`config.mk`:
```
export PLATFORM = asap7
export DESIGN_NAME = am_env_ctrl
export DESIGN_NICKNAME = d
export VERILOG_FILES = /design/src/rtl/am_env_pkg.sv /design/src/rtl/am_env_cfg_regs.sv /design/src/rtl/am_env_ctrl.sv
export SDC_FILE = /design/constraint.sdc
export NUM_CORES = 1
export LEC_CHECK = 0
export ABC_CLOCK_PERIOD_IN_PS = 1920
export BUFFER_PORTS_ARGS = -buffer_cell BUFx2_ASAP7_75t_R
export CORE_UTILIZATION = 45
export CORNER = WC
export CTS_CLUSTER_DIAMETER = 20
export DETAILED_ROUTE_END_ITERATION = 6
export PLACE_DENSITY = 0.68
export SLEW_MARGIN = 0
export SYNTH_ARGS = -nofsm -noshare
export SYNTH_HDL_FRONTEND = slang
export SYNTH_SLANG_ARGS = --single-unit
```
`constraint.sdc`:
```
# times in ps, capacitances in fF
create_clock -name clk -period 1920 [get_ports clk]
set_input_delay 576 -clock clk [delete_from_list [all_inputs] [get_ports clk]]
set_output_delay 576 -clock clk [all_outputs]
set_load 0.5 [all_outputs]
```
`src/rtl/am_env_pkg.sv`:
```
// rtl/am_env_pkg.sv - shared types and constants for the AM envelope controller
// Loop support is enabled by defining AM_ENV_LOOP_EN.
package am_env_pkg;

  typedef enum logic [1:0] {
    ST_IDLE,
    ST_ATTACK,
    ST_HOLD,
    ST_RELEASE
  } env_state_t;

  localparam logic [2:0] ADDR_ATTACK  = 3'd0;
  localparam logic [2:0] ADDR_RELEASE = 3'd1;
  localparam logic [2:0] ADDR_HOLD    = 3'd2;
  localparam logic [2:0] ADDR_LEVEL   = 3'd3;
  localparam logic [2:0] ADDR_LOOP    = 3'd4;

  localparam logic [15:0] ENV_ONE = 16'h8000;

  localparam logic [15:0] RST_ATTACK_STEP  = 16'h0100;
  localparam logic [15:0] RST_RELEASE_STEP = 16'h0100;
  localparam logic [15:0] RST_HOLD_LEN     = 16'h0000;
  localparam logic [15:0] RST_LEVEL        = ENV_ONE;
  localparam logic        RST_LOOP         = 1'b0;

  function automatic logic [15:0] clamp_level(input logic [15:0] value);
    return (value > ENV_ONE) ? ENV_ONE : value;
  endfunction

endpackage

```
`src/rtl/am_env_cfg_regs.sv`:
```
// rtl/am_env_cfg_regs.sv - envelope config register file with shadow copies latched on start
// The loop register at ADDR_LOOP exists only when AM_ENV_LOOP_EN is defined.
module am_env_cfg_regs
  import am_env_pkg::*;
#(
  parameter int HOLD_W = 16
) (
  input  logic              clk,
  input  logic              rst,
  input  logic              cfg_we,
  input  logic [2:0]        cfg_addr,
  input  logic [15:0]       cfg_wdata,
  input  logic              load,
  output logic [15:0]       attack_step,
  output logic [15:0]       release_step,
  output logic [HOLD_W-1:0] hold_len,
  output logic [15:0]       level,
  output logic              loop
);

  logic [15:0]       attack_reg;
  logic [15:0]       release_reg;
  logic [HOLD_W-1:0] hold_reg;
  logic [15:0]       level_reg;

  always_ff @(posedge clk or posedge rst) begin
    if (rst) begin
      attack_reg   <= RST_ATTACK_STEP;
      release_reg  <= RST_RELEASE_STEP;
      hold_reg     <= HOLD_W'(RST_HOLD_LEN);
      level_reg    <= RST_LEVEL;
      attack_step  <= RST_ATTACK_STEP;
      release_step <= RST_RELEASE_STEP;
      hold_len     <= HOLD_W'(RST_HOLD_LEN);
      level        <= RST_LEVEL;
    end else begin
      if (cfg_we) begin
        case (cfg_addr)
          ADDR_ATTACK:  attack_reg  <= cfg_wdata;
          ADDR_RELEASE: release_reg <= cfg_wdata;
          ADDR_HOLD:    hold_reg    <= HOLD_W'(cfg_wdata);
          ADDR_LEVEL:   level_reg   <= clamp_level(cfg_wdata);
          default:      ;
        endcase
      end
      // Shadows take the register contents as of before any same-cycle write.
      if (load) begin
        attack_step  <= attack_reg;
        release_step <= release_reg;
        hold_len     <= hold_reg;
        level        <= level_reg;
      end
    end
  end

`ifdef AM_ENV_LOOP_EN
  logic loop_reg;
  logic loop_sh;

  always_ff @(posedge clk or posedge rst) begin
    if (rst) begin
      loop_reg <= RST_LOOP;
      loop_sh  <= RST_LOOP;
    end else begin
      if (cfg_we && cfg_addr == ADDR_LOOP) loop_reg <= cfg_wdata[0];
      if (load) loop_sh <= loop_reg;
    end
  end

  assign loop = loop_sh;
`else
  assign loop = 1'b0;
`endif

endmodule

```
`src/rtl/am_env_ctrl.sv`:
```
// rtl/am_env_ctrl.sv - attack/hold/release envelope sequencer driving the AM modulator
// Optional looping of the envelope is enabled by defining AM_ENV_LOOP_EN.
module am_env_ctrl
  import am_env_pkg::*;
#(
  parameter int HOLD_W = 16
) (
  input  logic        clk,
  input  logic        rst,
  input  logic        i_sample_en,
  input  logic        i_start,
  input  logic        i_stop,
  input  logic        i_cfg_we,
  input  logic [2:0]  i_cfg_addr,
  input  logic [15:0] i_cfg_wdata,
  output logic [15:0] o_env_q15,
  output logic        o_mod_enable,
  output logic        o_busy,
  output logic        o_done
);

  env_state_t        state;
  logic [HOLD_W-1:0] hold_cnt;
  logic              loop_run;

  logic [15:0]       sh_attack;
  logic [15:0]       sh_release;
  logic [HOLD_W-1:0] sh_hold;
  logic [15:0]       sh_level;
  logic              sh_loop;

  am_env_cfg_regs #(
    .HOLD_W(HOLD_W)
  ) u_cfg (
    .clk         (clk),
    .rst         (rst),
    .cfg_we      (i_cfg_we),
    .cfg_addr    (i_cfg_addr),
    .cfg_wdata   (i_cfg_wdata),
    .load        (i_start),
    .attack_step (sh_attack),
    .release_step(sh_release),
    .hold_len    (sh_hold),
    .level       (sh_level),
    .loop        (sh_loop)
  );

  logic [16:0] attack_sum;
  logic        attack_sat;
  logic        release_end;
  logic        loop_wrap;

  // A zero step jumps straight to the target instead of stalling forever.
  assign attack_sum  = {1'b0, o_env_q15} + {1'b0, sh_attack};
  assign attack_sat  = (sh_attack == 16'd0) || (attack_sum >= {1'b0, sh_level});
  assign release_end = (sh_release == 16'd0) || (o_env_q15 <= sh_release);
  assign loop_wrap   = sh_loop && loop_run && !i_stop;

  always_ff @(posedge clk or posedge rst) begin
    if (rst) begin
      state        <= ST_IDLE;
      o_env_q15    <= 16'd0;
      hold_cnt     <= '0;
      loop_run     <= 1'b0;
      o_mod_enable <= 1'b0;
      o_busy       <= 1'b0;
      o_done       <= 1'b0;
    end else begin
      o_done <= 1'b0;
      if (i_start) begin
        state        <= ST_ATTACK;
        loop_run     <= 1'b1;
        o_mod_enable <= 1'b1;
        o_busy       <= 1'b1;
      end else if (i_stop && (state == ST_ATTACK || state == ST_HOLD)) begin
        state    <= ST_RELEASE;
        loop_run <= 1'b0;
      end else begin
        if (i_stop) loop_run <= 1'b0;
        if (i_sample_en) begin
          case (state)
            ST_ATTACK: begin
              if (attack_sat) begin
                o_env_q15 <= sh_level;
                hold_cnt  <= sh_hold;
                state     <= ST_HOLD;
              end else begin
                o_env_q15 <= attack_sum[15:0];
              end
            end
            ST_HOLD: begin
              if (hold_cnt == '0) state <= ST_RELEASE;
              else hold_cnt <= hold_cnt - HOLD_W'(1);
            end
            ST_RELEASE: begin
              if (release_end) begin
                o_env_q15 <= 16'd0;
                o_done    <= 1'b1;
                if (loop_wrap) begin
                  state <= ST_ATTACK;
                end else begin
                  state        <= ST_IDLE;
                  o_mod_enable <= 1'b0;
                  o_busy       <= 1'b0;
                end
              end else begin
                o_env_q15 <= o_env_q15 - sh_release;
              end
            end
            default: ;
          endcase
        end
      end
    end
  end

endmodule

```
Yosys cells after proc, flatten, opt, wreduce, memory -nomap -nowiden
Index checks and enable logic that the tools add are counted.
{"block": "word_totals", "reg_bits": 164, "input_bits": 25, "out_inout_bits": 19, "wordCells": 80}
{"block": "op_classes", "n_addsub": 3, "magnitude_cmp": 3, "eq_ne": 12, "n_mux": 24, "bitwise_logic": 2, "reduce_logical": 23}
{"op": "two-way mux 16 bit", "n": 5}
{"op": "one-hot mux 16 bit (2 select lines)", "n": 2}
{"op": "logical NOT 16 bit", "n": 3}
{"op": "adder 16 x 16 -> 17 bit", "n": 1}
{"op": ">= comparator 17 x 16 -> 1 bit", "n": 1}
{"op": "greater-than comparator 16 bit, second input constant", "n": 1}
{"op": "less-or-equal comparator 16 bit", "n": 1}
{"op": "subtractor 16 x 1 -> 16 bit, second input constant", "n": 1}
{"op": "subtractor 16 bit", "n": 1}
{"op": "two-way mux 2 bit", "n": 6}
{"op": "two-way mux 1 bit", "n": 10}
{"op": "nonzero test 2 bit", "n": 5}
{"op": "AND reduction 2 bit", "n": 4}
{"op": "AND reduction 4 bit", "n": 2}
{"op": "equality test 3 x 2 -> 1 bit, second input constant", "n": 2}
{"op": "inequality test 2 bit, second input constant", "n": 3}
{"op": "one-hot mux 2 bit (3 select lines)", "n": 1}
{"op": "AND reduction 6 bit", "n": 1}
{"op": "AND reduction 5 bit", "n": 1}
{"op": "nonzero test 5 bit", "n": 1}
{"op": "equality test 2 bit, second input constant", "n": 2}
{"op": "inequality test 4 x 2 -> 1 bit, second input constant", "n": 1}
{"op": "inequality test 4 x 3 -> 1 bit, second input constant", "n": 1}
{"op": "inequality test 4 bit, second input constant", "n": 1}
{"op": "7 further kinds", "n": 10}

Logic depth before layout (Yosys ltp)
Gate-level depths: netlist of the first run.
{"block": "depth", "ltp_word": 8, "mapped_depth": 16, "depth_no_buf": 15}

Modules after synthesis
A second synthesis of the first run with hierarchy kept.
{"block": "unflattened", "cells_unflattened": 1182, "hier_area_um2": 162.698}
{"module": "am_env_ctrl", "n_inst": 1, "cells_per_inst": 686, "area_each_um2": 82.275, "seq_area_each_um2": 14.026}
{"module": "am_env_cfg_regs", "n_inst": 1, "cells_per_inst": 496, "area_each_um2": 80.423, "seq_area_each_um2": 48.522}

Worst setup path after synthesis of the first run
No wires, ideal clock.
{"block": "synth_path", "path_kind": "in2reg", "start": "in i_cfg_wdata[6]", "end": "reg u_cfg.level_reg[0]", "setup_ps": 35.5, "arrival_time_ps": 856.5, "required_time_ps": 1884.5, "path_slack_ps": 1028.0, "path_stages": 5, "path_buffers": 0, "cell_sequence": "OR4x1 -> OR5x1 -> OR5x1 -> AOI21x1 -> AO22x1"}
{"block": "synth_between", "elab_chain_len": 2}
{"item": "start, declared", "line_no": "am_env_ctrl.sv:15", "source": "input logic [15:0] i_cfg_wdata,"}
{"item": "greater-than comparator 16 bit", "line_no": "am_env_pkg.sv:27", "source": "return (value > ENV_ONE) ? ENV_ONE : value;"}
{"item": "two-way mux 16 bit", "line_no": "am_env_pkg.sv:27"}
{"item": "end signal, assigned", "line_no": "am_env_cfg_regs.sv:42", "source": "ADDR_LEVEL: level_reg <= clamp_level(cfg_wdata);"}
{"item": "end, declared", "line_no": "am_env_cfg_regs.sv:24", "source": "logic [15:0] level_reg;"}
Every way passes these cells.
A chain may end at the register's enable or synchronous reset.

Final worst setup path of the first run
{"block": "layout_path", "start": "reg o_env_q15[1]", "end": "reg hold_cnt[0]"}
{"block": "layout_between", "elab_chain_len": 5}
{"item": "start, declared", "line_no": "am_env_ctrl.sv:16", "source": "output logic [15:0] o_env_q15,"}
{"item": "start signal, assigned", "line_no": "am_env_ctrl.sv:84", "source": "o_env_q15 <= sh_level;"}
{"item": "start signal, assigned", "line_no": "am_env_ctrl.sv:88", "source": "o_env_q15 <= attack_sum[15:0];"}
{"item": "start signal, assigned", "line_no": "am_env_ctrl.sv:107", "source": "o_env_q15 <= o_env_q15 - sh_release;"}
{"item": "adder 16 x 16 -> 17 bit", "line_no": "am_env_ctrl.sv:54", "source": "assign attack_sum = {1'b0, o_env_q15} + {1'b0, sh_attack};"}
{"item": ">= comparator 17 x 16 -> 1 bit", "line_no": "am_env_ctrl.sv:55", "source": "assign attack_sat = (sh_attack == 16'd0) || (attack_sum >= {1'b0, sh_level});"}
{"item": "logical OR 1 bit", "line_no": "am_env_ctrl.sv:55"}
{"item": "inequality test 2 bit (no source line)"}
{"item": "AND reduction 6 bit (no source line)"}
{"item": "end signal, assigned", "line_no": "am_env_ctrl.sv:85", "source": "hold_cnt <= sh_hold;"}
{"item": "end signal, assigned", "line_no": "am_env_ctrl.sv:93", "source": "else hold_cnt <= hold_cnt - HOLD_W'(1);"}
{"item": "end, declared", "line_no": "am_env_ctrl.sv:23", "source": "logic [HOLD_W-1:0] hold_cnt;"}
Every way passes these cells.

==> metrics.md, run 1 <==
| Metric | Value |
|---|---|
| Outcome | complete, no violations |
| Core Footprint | 342 um2 |
| Number of fill cells | 1735 |
| Clock power frac | 0.164 |
| Initial Utilization | 0.459 |
| Fin crit share | 0.579 |
| Register area share after synthesis | 0.396 |
| Hold_buf cts | 0 |
| P&R area growth vs syn | 10.3% |
| Critical path class | flip-flop to flip-flop |
| Largest net degree at the start of global routing | 69 |
| Top FF cell, synth | DFFASRHQNx1 |
| Synth Register Bits | 164 |
| Die ar. | between 400 and 500 um2 |
| Nets | 1304 |
| CP Launch Type | flip-flop |
| Die Wd | 20.7 um |
| Total routing usage reported by global routing | 0.0966 |
| First-pass GRT wire length | 5.23 mm |
| Io pins | 44 |
| Post-Place Cells | 1393 |
| Unrepaired setup endpoints after global routing | no |
| Post-CTS sizing | 0 |
| Worst Path Arrival | 1208 ps |
| Final Hold Fails | 0 |
| Worst-path maximum fanout | 21 |
| CTS buffer count | 17 |
| CTS tree | done |
| Clock Latency Late Sink | 131 ps |
| Root buffer cell | BUFx4 |
| Port-buffer cells | between 40 and 50 |
| CTS clock-pin slew for the worst setup and hold paths | 28 ps |
| Drc violations | 0 |
| Pre-antenna DRT Iters | 4 |
| Comb pwr share | 0.536 |
| Avg Cell Area, Syn | 0.142 um2 |
| WL final | 3.43 mm |
| Commonest cells after routing, fill and taps aside | DFFASRHQNx1, TIEHIx1, OA21x2 |
| Setup Total Neg Slack | 0 ps |
| Fmax achieved | between 800 and 900 MHz |
| Relative slew slack | 0.113 |
| Int Pwr | about 250 uW |
| Drt wl/cell | 2.41 um |
| Worst EP required | 2015 ps |
| Largest register FFs | 32 |
| Mapped cell area | 157 um2 |
| GRT Residual Overflow | 0 |
| Chip height | 20.7 um |
| Final clock skew | ~11 ps |
| Via/cell ratio | 7.86 |
| Clock tree buffer depth | 2 |
| Pwr dens | 2490 nW/um2 |
| Slew @ Worst Pin | 284 ps |
| Leakage | about 1.6 uW |
| Setup bufs post-CTS | 0 |
| Hold Crit Class | flip-flop to flip-flop |
| GPL Wtd Cong | 0.596 |
| Post-synth cell types | 43 |
| Final HPWL DP | 2.54 mm |
| Post-synth ARST share | 1.00 |
| Seq pwr share | 0.300 |
| DR vias | roughly 11000 |
| DR iter-0 viols | 385 |
| Final-report max-slew violation count | 0 |
| Number of global-route vias before repair | 9490 |
| Layout Cells excl Fill | 1425 |
| Share of cells above drive strength 1 | 0.316 |
| Gate Count Post-Synth | 1108 |
| Sink Count | 164 |
| Htree depth | 4 |
| FP Rows | 68 |
| Worst setup EP type | flip-flop |
| Sw Ratio | 0.412 |
| Final total power | 431 uW |
| Max Cap Viol | 0 |
| # diodes | 0 |
| Psw | approximately 180 uW |
| Flop-to-flop setup slack | 808 ps |
| VDD IR max | 1130 uV |
| YS warnings | 1 |
| Post-route minimum period | 1112 ps |
| Final Setup Violations | 0 |
| Final ANT Viol Nets | 0 |
| WHS | 81.1 ps |
-- metrics by stage --
step | util | area (um2) | setup WS [ps]
floorplan | - | 164 | 334
global placement | 0.488 | 167 | 813
detailed placement | 0.488 | 167 | 809
CTS | 0.506 | 173 | 822
global route | 0.506 | 173 | 781
finish | 0.506 | 173 | 808
-- path summary, 6_finish.rpt --
path / from / end / depth (start not counted)
max: o_env_q15[1] / hold_cnt[0] / 13
min: u_cfg.hold_len[8] / u_cfg.hold_len[8] / 1
max reg2reg: o_env_q15[1] / hold_cnt[0] / 13
min reg2reg: u_cfg.hold_len[8] / u_cfg.hold_len[8] / 1
max in group asynchronous: rst / u_cfg.level_reg[15] / 4
min in group asynchronous: rst / hold_cnt[2] / 2
-- cell usage after synthesis, types with 9 or more instances --
cell type | count | area [um2]
DFFASRHQNx1 | 164 | 62.2
OA21x2 | 142 | 14.5
NAND2x1 | 138 | 12.1
INVx1 | 94 | 4.11
BUFx2 | 56 | 4.08
AND2x2 | 51 | 4.46
OR3x1 | 46 | 4.02
AO21x1 | 40 | 3.50
AOI21x1 | 31 | 3.62
AND3x1 | 29 | 2.54
OA211x2 | 29 | 3.38
AND4x1 | 28 | 2.86
XNOR2x2 | 27 | 4.33
NOR2x1 | 22 | 1.92
MAJx2 | 20 | 2.62
OAI21x1 | 20 | 2.33
OAI22x1 | 18 | 2.62
AO22x1 | 17 | 2.23
XOR2x2 | 15 | 2.41
AO221x1 | 13 | 1.90
OR4x1 | 13 | 1.33
OR2x2 | 12 | 1.05
AND5x1 | 9 | 1.05
-- cell families after synthesis --
logic type               after synthesis  synth area share
flip-flops                           164             0.396
AO/OA/AOI/OAI                        351             0.264
AND/OR/NAND/NOR                      360             0.210
other                                  1          0.000278
adder cells (fa/ha/maj)               23            0.0206
XOR/XNOR                              46            0.0473
buffers and inverters                163            0.0616
-- area by class of cell --
cell class	instances	area, um2	area share
well taps	136	3.97	0.0229
tie cells	164	7.17	0.0414
clock buffers	17	3.37	0.0194
multi-input cells	780	85.2	0.492
flip-flops and latches	164	62.2	0.359
repair buffers	55	4.14	0.0239
inverters	94	4.17	0.0241
clock inverters	15	3.03	0.0175
-- layer usage --
metal	share of wire	GRT usage	vias to the layer above	wire length, um
M7	0	0	-	0
M6	0	0	0	0
M1	-	-	4054	-
M5	0.014	0.0177	0	49
M2	0.41	0.248	6413	1420
M4	0.087	0.0174	63	298
M3	0.48	0.189	666	1660
-- worst max-delay path, stage by stage (launching register included) --
cell and delay (ps):
DFFASRHQNx1 125, INVx1 58, FAx1 47, OA21x2 40
OAI22x1 36, AOI211x1 104, OA211x2 86, OA21x2 48
OR3x1 53, AND5x1 41, OA211x2 99, OA211x2 103
OAI21x1 142, OA22x2 81
-- power groups by stage --
stage               clock network (uW)  registers (uW)  logic [uW]
global placement                     0             131         228
global route                      74.0             131         241
detailed placement                   0             131         229
CTS                               71.3             129         230
finish                            70.8             129         231
floorplan                            0             118         218
Power figures use the tool's default switching activity.
==> run 2: changes to the inputs <==
--- a/config.mk
+++ b/config.mk
@@ -5,7 +5,7 @@
 export SDC_FILE = /design/constraint.sdc
 export NUM_CORES = 1
 export LEC_CHECK = 0
-export ABC_CLOCK_PERIOD_IN_PS = 1920
+export ABC_CLOCK_PERIOD_IN_PS = 1093
 export BUFFER_PORTS_ARGS = -buffer_cell BUFx2_ASAP7_75t_R
 export CORE_UTILIZATION = 45
 export CORNER = WC
==> constraint.sdc (replaced) <==
# times in ps, capacitances in fF
create_clock -name clk -period 1093 [get_ports clk]
set_input_delay 327.9 -clock clk [delete_from_list [all_inputs] [get_ports clk]]
set_output_delay 327.9 -clock clk [all_outputs]
set_load 0.5 [all_outputs]
==> run 2 against run 1 <==
- fmax up 13%
- clock-buffer cell count increased by 2
- global-route usage up 0.14 points
- die area stayed put
- sequential share of layout area grew 0.18 points
- clock skew decreased by 2.0 ps
- via count is 0.14% higher
- worst hold slack gained 0.33 ps
- sequential cell count stayed put
- setup slack worse by 700 ps
- sequential power grew 76%
- highest routed layer unchanged
==> metrics.md, run 2 (synthesis results as in run 1) <==
| Metric | Value |
|---|---|
| Final HPWL DP | 2.56 mm (+0.64%) |
| Layout Cells excl Fill | 1425 (unchanged) |
| CTS buffer count | 17 (unchanged) |
| Pwr dens | 4360 nW/um2 (+75%) |
| Hold Crit Class | flip-flop to flip-flop |
| Post-Place Cells | 1394 (+0.072%) |
| Die ar. | 428 um2 (unchanged) |
| Final ANT Viol Nets | 0 (unchanged) |
| Final Hold Fails | 0 (unchanged) |
| WHS | 81.4 ps (+0.330 ps) |
| Die Wd | 20.7 um (unchanged) |
| Root buffer cell | BUFx4 |
| Nets | 1305 (+0.077%) |
| Setup bufs post-CTS | 0 (unchanged) |
| # diodes | 0 (unchanged) |
| Commonest cells after routing, fill and taps aside | DFFASRHQNx1, TIEHIx1, OA21x2 |
| Fin crit share | 0.901 (+0.321) |
| Post-route minimum period | 984 ps (-128 ps) |
| Seq pwr share | 0.301 (about the same) |
| Final-report max-slew violation count | 0 (unchanged) |
| WL final | 3.47 mm (+1.2%) |
| Fmax achieved | 1020 MHz (+13%) |
| Int Pwr | 446 uW (+77%) |
| Sink Count | 164 (unchanged) |
| Chip height | 20.7 um (unchanged) |
| FP Rows | 68 (unchanged) |
| Flop-to-flop setup slack | 109 ps (-699 ps) |
| Io pins | 44 (unchanged) |
| CP Launch Type | flip-flop |
| Drc violations | 0 (unchanged) |
| Port-buffer cells | 43 (unchanged) |
| CTS clock-pin slew for the worst setup and hold paths | 25 ps (-3 ps) |
| Clock power frac | 0.158 (-0.006) |
| Drt wl/cell | 2.44 um (+1.2%) |
| Sw Ratio | 0.405 (-0.00732) |
| Worst setup EP type | flip-flop |
| Unrepaired setup endpoints after global routing | no |
| Psw | 304 uW (+71%) |
| Setup Total Neg Slack | 0 ps (unchanged) |
| Clock tree buffer depth | 2 (unchanged) |
| Total routing usage reported by global routing | 0.0980 (+0.00141) |
| Final Util | 0.504 (-0.00256) |
| Share of cells above drive strength 1 | 0.316 (unchanged) |
| Worst-path maximum fanout | 21 (unchanged) |
| CTS tree | done |
| Outcome | complete, no violations |
| Relative slew slack | 0.225 (+0.112) |
| Worst EP required | 1206 ps (-809 ps) |
| Hold_buf cts | 0 (unchanged) |
| GPL Wtd Cong | 0.588 (-1.3%) |
| Via/cell ratio | 7.87 (+0.14%) |
| GRT Residual Overflow | 0 (unchanged) |
| Number of global-route vias before repair | 9646 (+1.6%) |
| Pre-antenna DRT Iters | 4 (unchanged) |
| Clock Latency Late Sink | 128 ps (-3 ps) |
| DR vias | 11200 (+0.14%) |
| Comb pwr share | 0.541 (+0.005) |
| Leakage | 1.57 uW (-0.15%) |
| Slew @ Worst Pin | 248 ps (-35.8 ps) |
| Core Footprint | 342 um2 (unchanged) |
| Post-CTS sizing | 0 (unchanged) |
| Initial Utilization | 0.459 (unchanged) |
| P&R area growth vs syn | 9.71% |
| Critical path class | flip-flop to flip-flop |
| Max Cap Viol | 0 (unchanged) |
| Htree depth | 4 (unchanged) |
| Final Setup Violations | 0 (unchanged) |
| VDD IR max | 1570 uV (+38%) |
| Worst Path Arrival | 1098 ps (-110 ps) |
| Largest net degree at the start of global routing | 74 (+7.2%) |
| Largest register FFs | 32 (unchanged) |
| Final clock skew | 9.09 ps (-1.97 ps) |
| DR iter-0 viols | 311 (-19%) |
| First-pass GRT wire length | 5.35 mm (+2.4%) |
## run 2: cell count changes in the layout (fill, tap and decap cells not counted), sizes merged
cell / before / now
INV: 103 / 104
BUF: 72 / 75
CKINVDC: 6 / 2
## run 2: final cells by class
type / count / area [um2]
clock buffers: 19 / 3.75
clock inverters: 12 / 1.60
fillers: 1822 / 170
inverters: 94 / 4.20
multi-input cells: 780 / 85.2
flip-flops and latches: 164 / 62.2
well taps: 136 / 3.97
tie cells: 164 / 7.17
repair buffers: 56 / 4.29
## run 2: final timing paths
kind                         startpoint                   end  cells after the start
min in group asynchronous           rst     u_cfg.hold_len[5]                      2
hold / removal             hold_cnt[15]          hold_cnt[15]                      1
hold reg to reg            hold_cnt[15]          hold_cnt[15]                      1
setup / recovery           o_env_q15[1]           hold_cnt[7]                     15
setup reg to reg           o_env_q15[1]           hold_cnt[7]                     15
max in group asynchronous           rst  u_cfg.attack_step[8]                      3
## run 2: per-layer routing
layer / vias up / GRT usage / wire [um]
M1: 4056 / - / -
M2: 6426 / 0.248 / 1380
M3: 685 / 0.194 / 1700
M4: 45 / 0.0215 / 345
M5: 0 / 0.0163 / 51
M6: 0 / 0 / 0
M7: - / 0 / 0
## run 2: metrics by stage
step / setup slack (ps) / area [um2] / power [uW]
CTS: 113 / 172 / 751
global route: 68.3 / 172 / 778
detailed placement: 121 / 167 / 633
global placement: 129 / 167 / 629
finish: 109 / 172 / 752
floorplan: 230 / 164 / 589
## run 2: power groups by stage
stage / clock network (uW) / logic [uW] / registers (uW)
final: 119 / 407 / 227
after detailed placement: 0 / 404 / 229
after CTS: 120 / 405 / 226
after floorplan: 0 / 382 / 207
after global routing: 125 / 424 / 230
after global placement: 0 / 401 / 228
## run 2: worst max-delay path, stage by stage (launching register included)
cell and delay [ps]:
DFFASRHQNx1 125, INVx1 60, FAx1 48, OA21x2 40, OAI22x1 34, AOI211x1 73, BUFx2 62, OR4x1 68
AND3x1 30, AND4x1 23, OA211x2 51, OA211x2 100, OA211x2 74, OAI21x1 73, BUFx3 79, OAI22x1 24
==> run 3: changes to the inputs <==
--- a/config.mk
+++ b/config.mk
@@ -11,7 +11,7 @@
 export CORNER = WC
 export CTS_CLUSTER_DIAMETER = 20
 export DETAILED_ROUTE_END_ITERATION = 6
-export PLACE_DENSITY = 0.68
+export PLACE_DENSITY_LB_ADDON = 0.05
 export SLEW_MARGIN = 0
 export SYNTH_ARGS = -nofsm -noshare
 export SYNTH_HDL_FRONTEND = slang
==> run 3 against run 2 <==
- clock skew is 0.15 ps higher
- utilization increased by 0.25 points
- clock power is 3% higher
- largest cell class unchanged
==> metrics.md, run 3 (synthesis results as in run 1) <==
| Metric | Value |
|---|---|
| CTS clock-pin slew for the worst setup and hold paths | 28 ps (+2 ps) |
| CTS buffer count | 17 (unchanged) |
| Clock tree buffer depth | 2 (unchanged) |
| Final HPWL DP | 2.70 mm (+5.6%) |
| Nets | 1308 (+0.23%) |
| Sink Count | 164 (unchanged) |
| Slew @ Worst Pin | 240 ps (-8.55 ps) |
| Chip height | 20.7 um (unchanged) |
| Largest register FFs | 32 (unchanged) |
| Final-report max-slew violation count | 0 (unchanged) |
| Number of global-route vias before repair | 9390 (-2.7%) |
| Final Util | 0.506 (+0.00252) |
| Pre-antenna DRT Iters | 5 (+1) |
| Max Cap Viol | 0 (unchanged) |
| Final ANT Viol Nets | 0 (unchanged) |
| Die Wd | 20.7 um (unchanged) |
| Drc violations | 0 (unchanged) |
| Port-buffer cells | 43 (unchanged) |
| Unrepaired setup endpoints after global routing | no |
| First-pass GRT wire length | 5.51 mm (+3.1%) |
| Critical path class | flip-flop to flip-flop |
| Final Setup Violations | 0 (unchanged) |
| GPL Wtd Cong | 0.583 (-0.88%) |
| Fin crit share | 0.882 (-0.0186) |
| Die ar. | 428 um2 (unchanged) |
| Post-route minimum period | 964 ps (-20.3 ps) |
| Worst setup EP type | flip-flop |
| Hold Crit Class | flip-flop to flip-flop |
| Initial Utilization | 0.459 (unchanged) |
| Register area | 62.2 um2 (unchanged) |
| Clock Latency Late Sink | 128 ps (about the same) |
| Outcome | complete, no violations |
| # diodes | 0 (unchanged) |
| Commonest cells after routing, fill and taps aside | DFFASRHQNx1, TIEHIx1, OA21x2 |
| Comb pwr share | 0.539 (-0.002) |
| VDD IR max | 1330 uV (-15%) |
| DR vias | 11100 (-1.1%) |
| DR iter-0 viols | 296 (-4.8%) |
| Layout Cells excl Fill | 1429 (+0.28%) |
| Relative slew slack | 0.251 (+0.0267) |
| Setup bufs post-CTS | 0 (unchanged) |
| Setup Total Neg Slack | 0 ps (unchanged) |
| Clock power frac | 0.162 (+0.004) |
| Via/cell ratio | 7.76 (-1.4%) |
| CTS tree | done |
| Worst EP required | 1207 ps (about the same) |
| Final Hold Fails | 0 (unchanged) |
| Worst Path Arrival | 1078 ps (-20 ps) |
| Seq pwr share | 0.299 (-0.002) |
| Hold_buf cts | 0 (unchanged) |
| Total routing usage reported by global routing | 0.103 (+0.00468) |
| Worst-path maximum fanout | 17 (-19%) |
| Int Pwr | 448 uW (+0.30%) |
| Root buffer cell | BUFx4 |
| Multi-input logic area | 85.2 um2 (unchanged) |
| WL final | 3.63 mm (+4.5%) |
| Post-Place Cells | 1397 (+0.22%) |
| Fmax achieved | 1040 MHz (+2.1%) |
| Final clock skew | 9.24 ps (+0.149 ps) |
| Share of cells above drive strength 1 | 0.318 (+0.00212) |
| Number of fill cells | 1841 (+1.0%) |
| GRT Residual Overflow | 0 (unchanged) |
| Leakage | 1.58 uW (+0.54%) |
| Io pins | 44 (unchanged) |
| Largest net degree at the start of global routing | 69 (-6.8%) |
| P&R area growth vs syn | 10.3% |
| CP Launch Type | flip-flop |
| Sw Ratio | 0.406 (+0.00166) |
| Htree depth | 4 (unchanged) |
| WHS | 82.2 ps (+0.749 ps) |
| Drt wl/cell | 2.54 um (+4.3%) |
| Post-CTS sizing | 0 (unchanged) |
| Core Footprint | 342 um2 (unchanged) |
| Pwr dens | 4370 nW/um2 (about the same) |
| FP Rows | 68 (unchanged) |
| Psw | 307 uW (+1.0%) |
run 3: changes by cell type in the layout (fill, tap and decap cells not counted), sizes merged:
cell / before / now
CKINVDC: 2 / 4
INV: 104 / 103
BUF: 75 / 78
run 3: worst paths after layout:
path                                              end  depth (start not counted)                start  slack (ps)
worst max-delay path                      hold_cnt[5]                         15         o_env_q15[1]         129
worst min-delay path              u_cfg.level_reg[12]                          1  u_cfg.level_reg[12]          82
worst max register to register            hold_cnt[5]                         15         o_env_q15[1]         129
worst min register to register    u_cfg.level_reg[12]                          1  u_cfg.level_reg[12]          82
max in group asynchronous       u_cfg.release_step[8]                          3                  rst         632
min in group asynchronous           u_cfg.hold_len[9]                          2                  rst         225
run 3: layer usage:
metal  vias to the layer above  part of all wire  routed length, um  global-route usage
M1                        4064                 -                  -                   -
M2                        6451              0.43               1570               0.266
M3                         526              0.48               1760               0.198
M4                          44             0.069                251              0.0192
M5                           0             0.015                 55              0.0190
M6                           0                 0                  0                   0
M7                           -                 0                  0                   0
run 3: area by class of cell:
type / instances / area share
inverters: 94 / 0.0242
tie cells: 164 / 0.0414
well taps: 136 / 0.0229
flip-flops and latches: 164 / 0.359
clock inverters: 13 / 0.0127
repair buffers: 59 / 0.0261
clock buffers: 19 / 0.0218
multi-input cells: 780 / 0.492
run 3: worst max-delay path, cell delays in order, from the launching register on:
cell	delay [ps]
DFFASRHQNx1	126
INVx1	58
FAx1	46
OA21x2	39
OAI22x1	35
AOI211x1	71
BUFx2	64
OR4x1	69
AND3x1	30
AND4x1	24
OA211x2	51
OA211x2	56
OA211x2	85
OAI21x1	60
BUFx2	93
OAI22x1	30
run 3: through the flow:
step                      setup slack, ps  total power (uW)  area (um2)
after floorplan                       230               589         164
after global placement                155               634         167
after detailed placement              147               634         167
after CTS                             140               758         173
after global routing                  103               786         173
final                                 129               756         173
run 3: power groups by stage:
stage	combinational [uW]	sequential (uW)	clock [uW]
finish	408	226	123
CTS	407	226	124
global route	426	230	129
global placement	405	229	0
floorplan	382	207	0
detailed placement	405	229	0
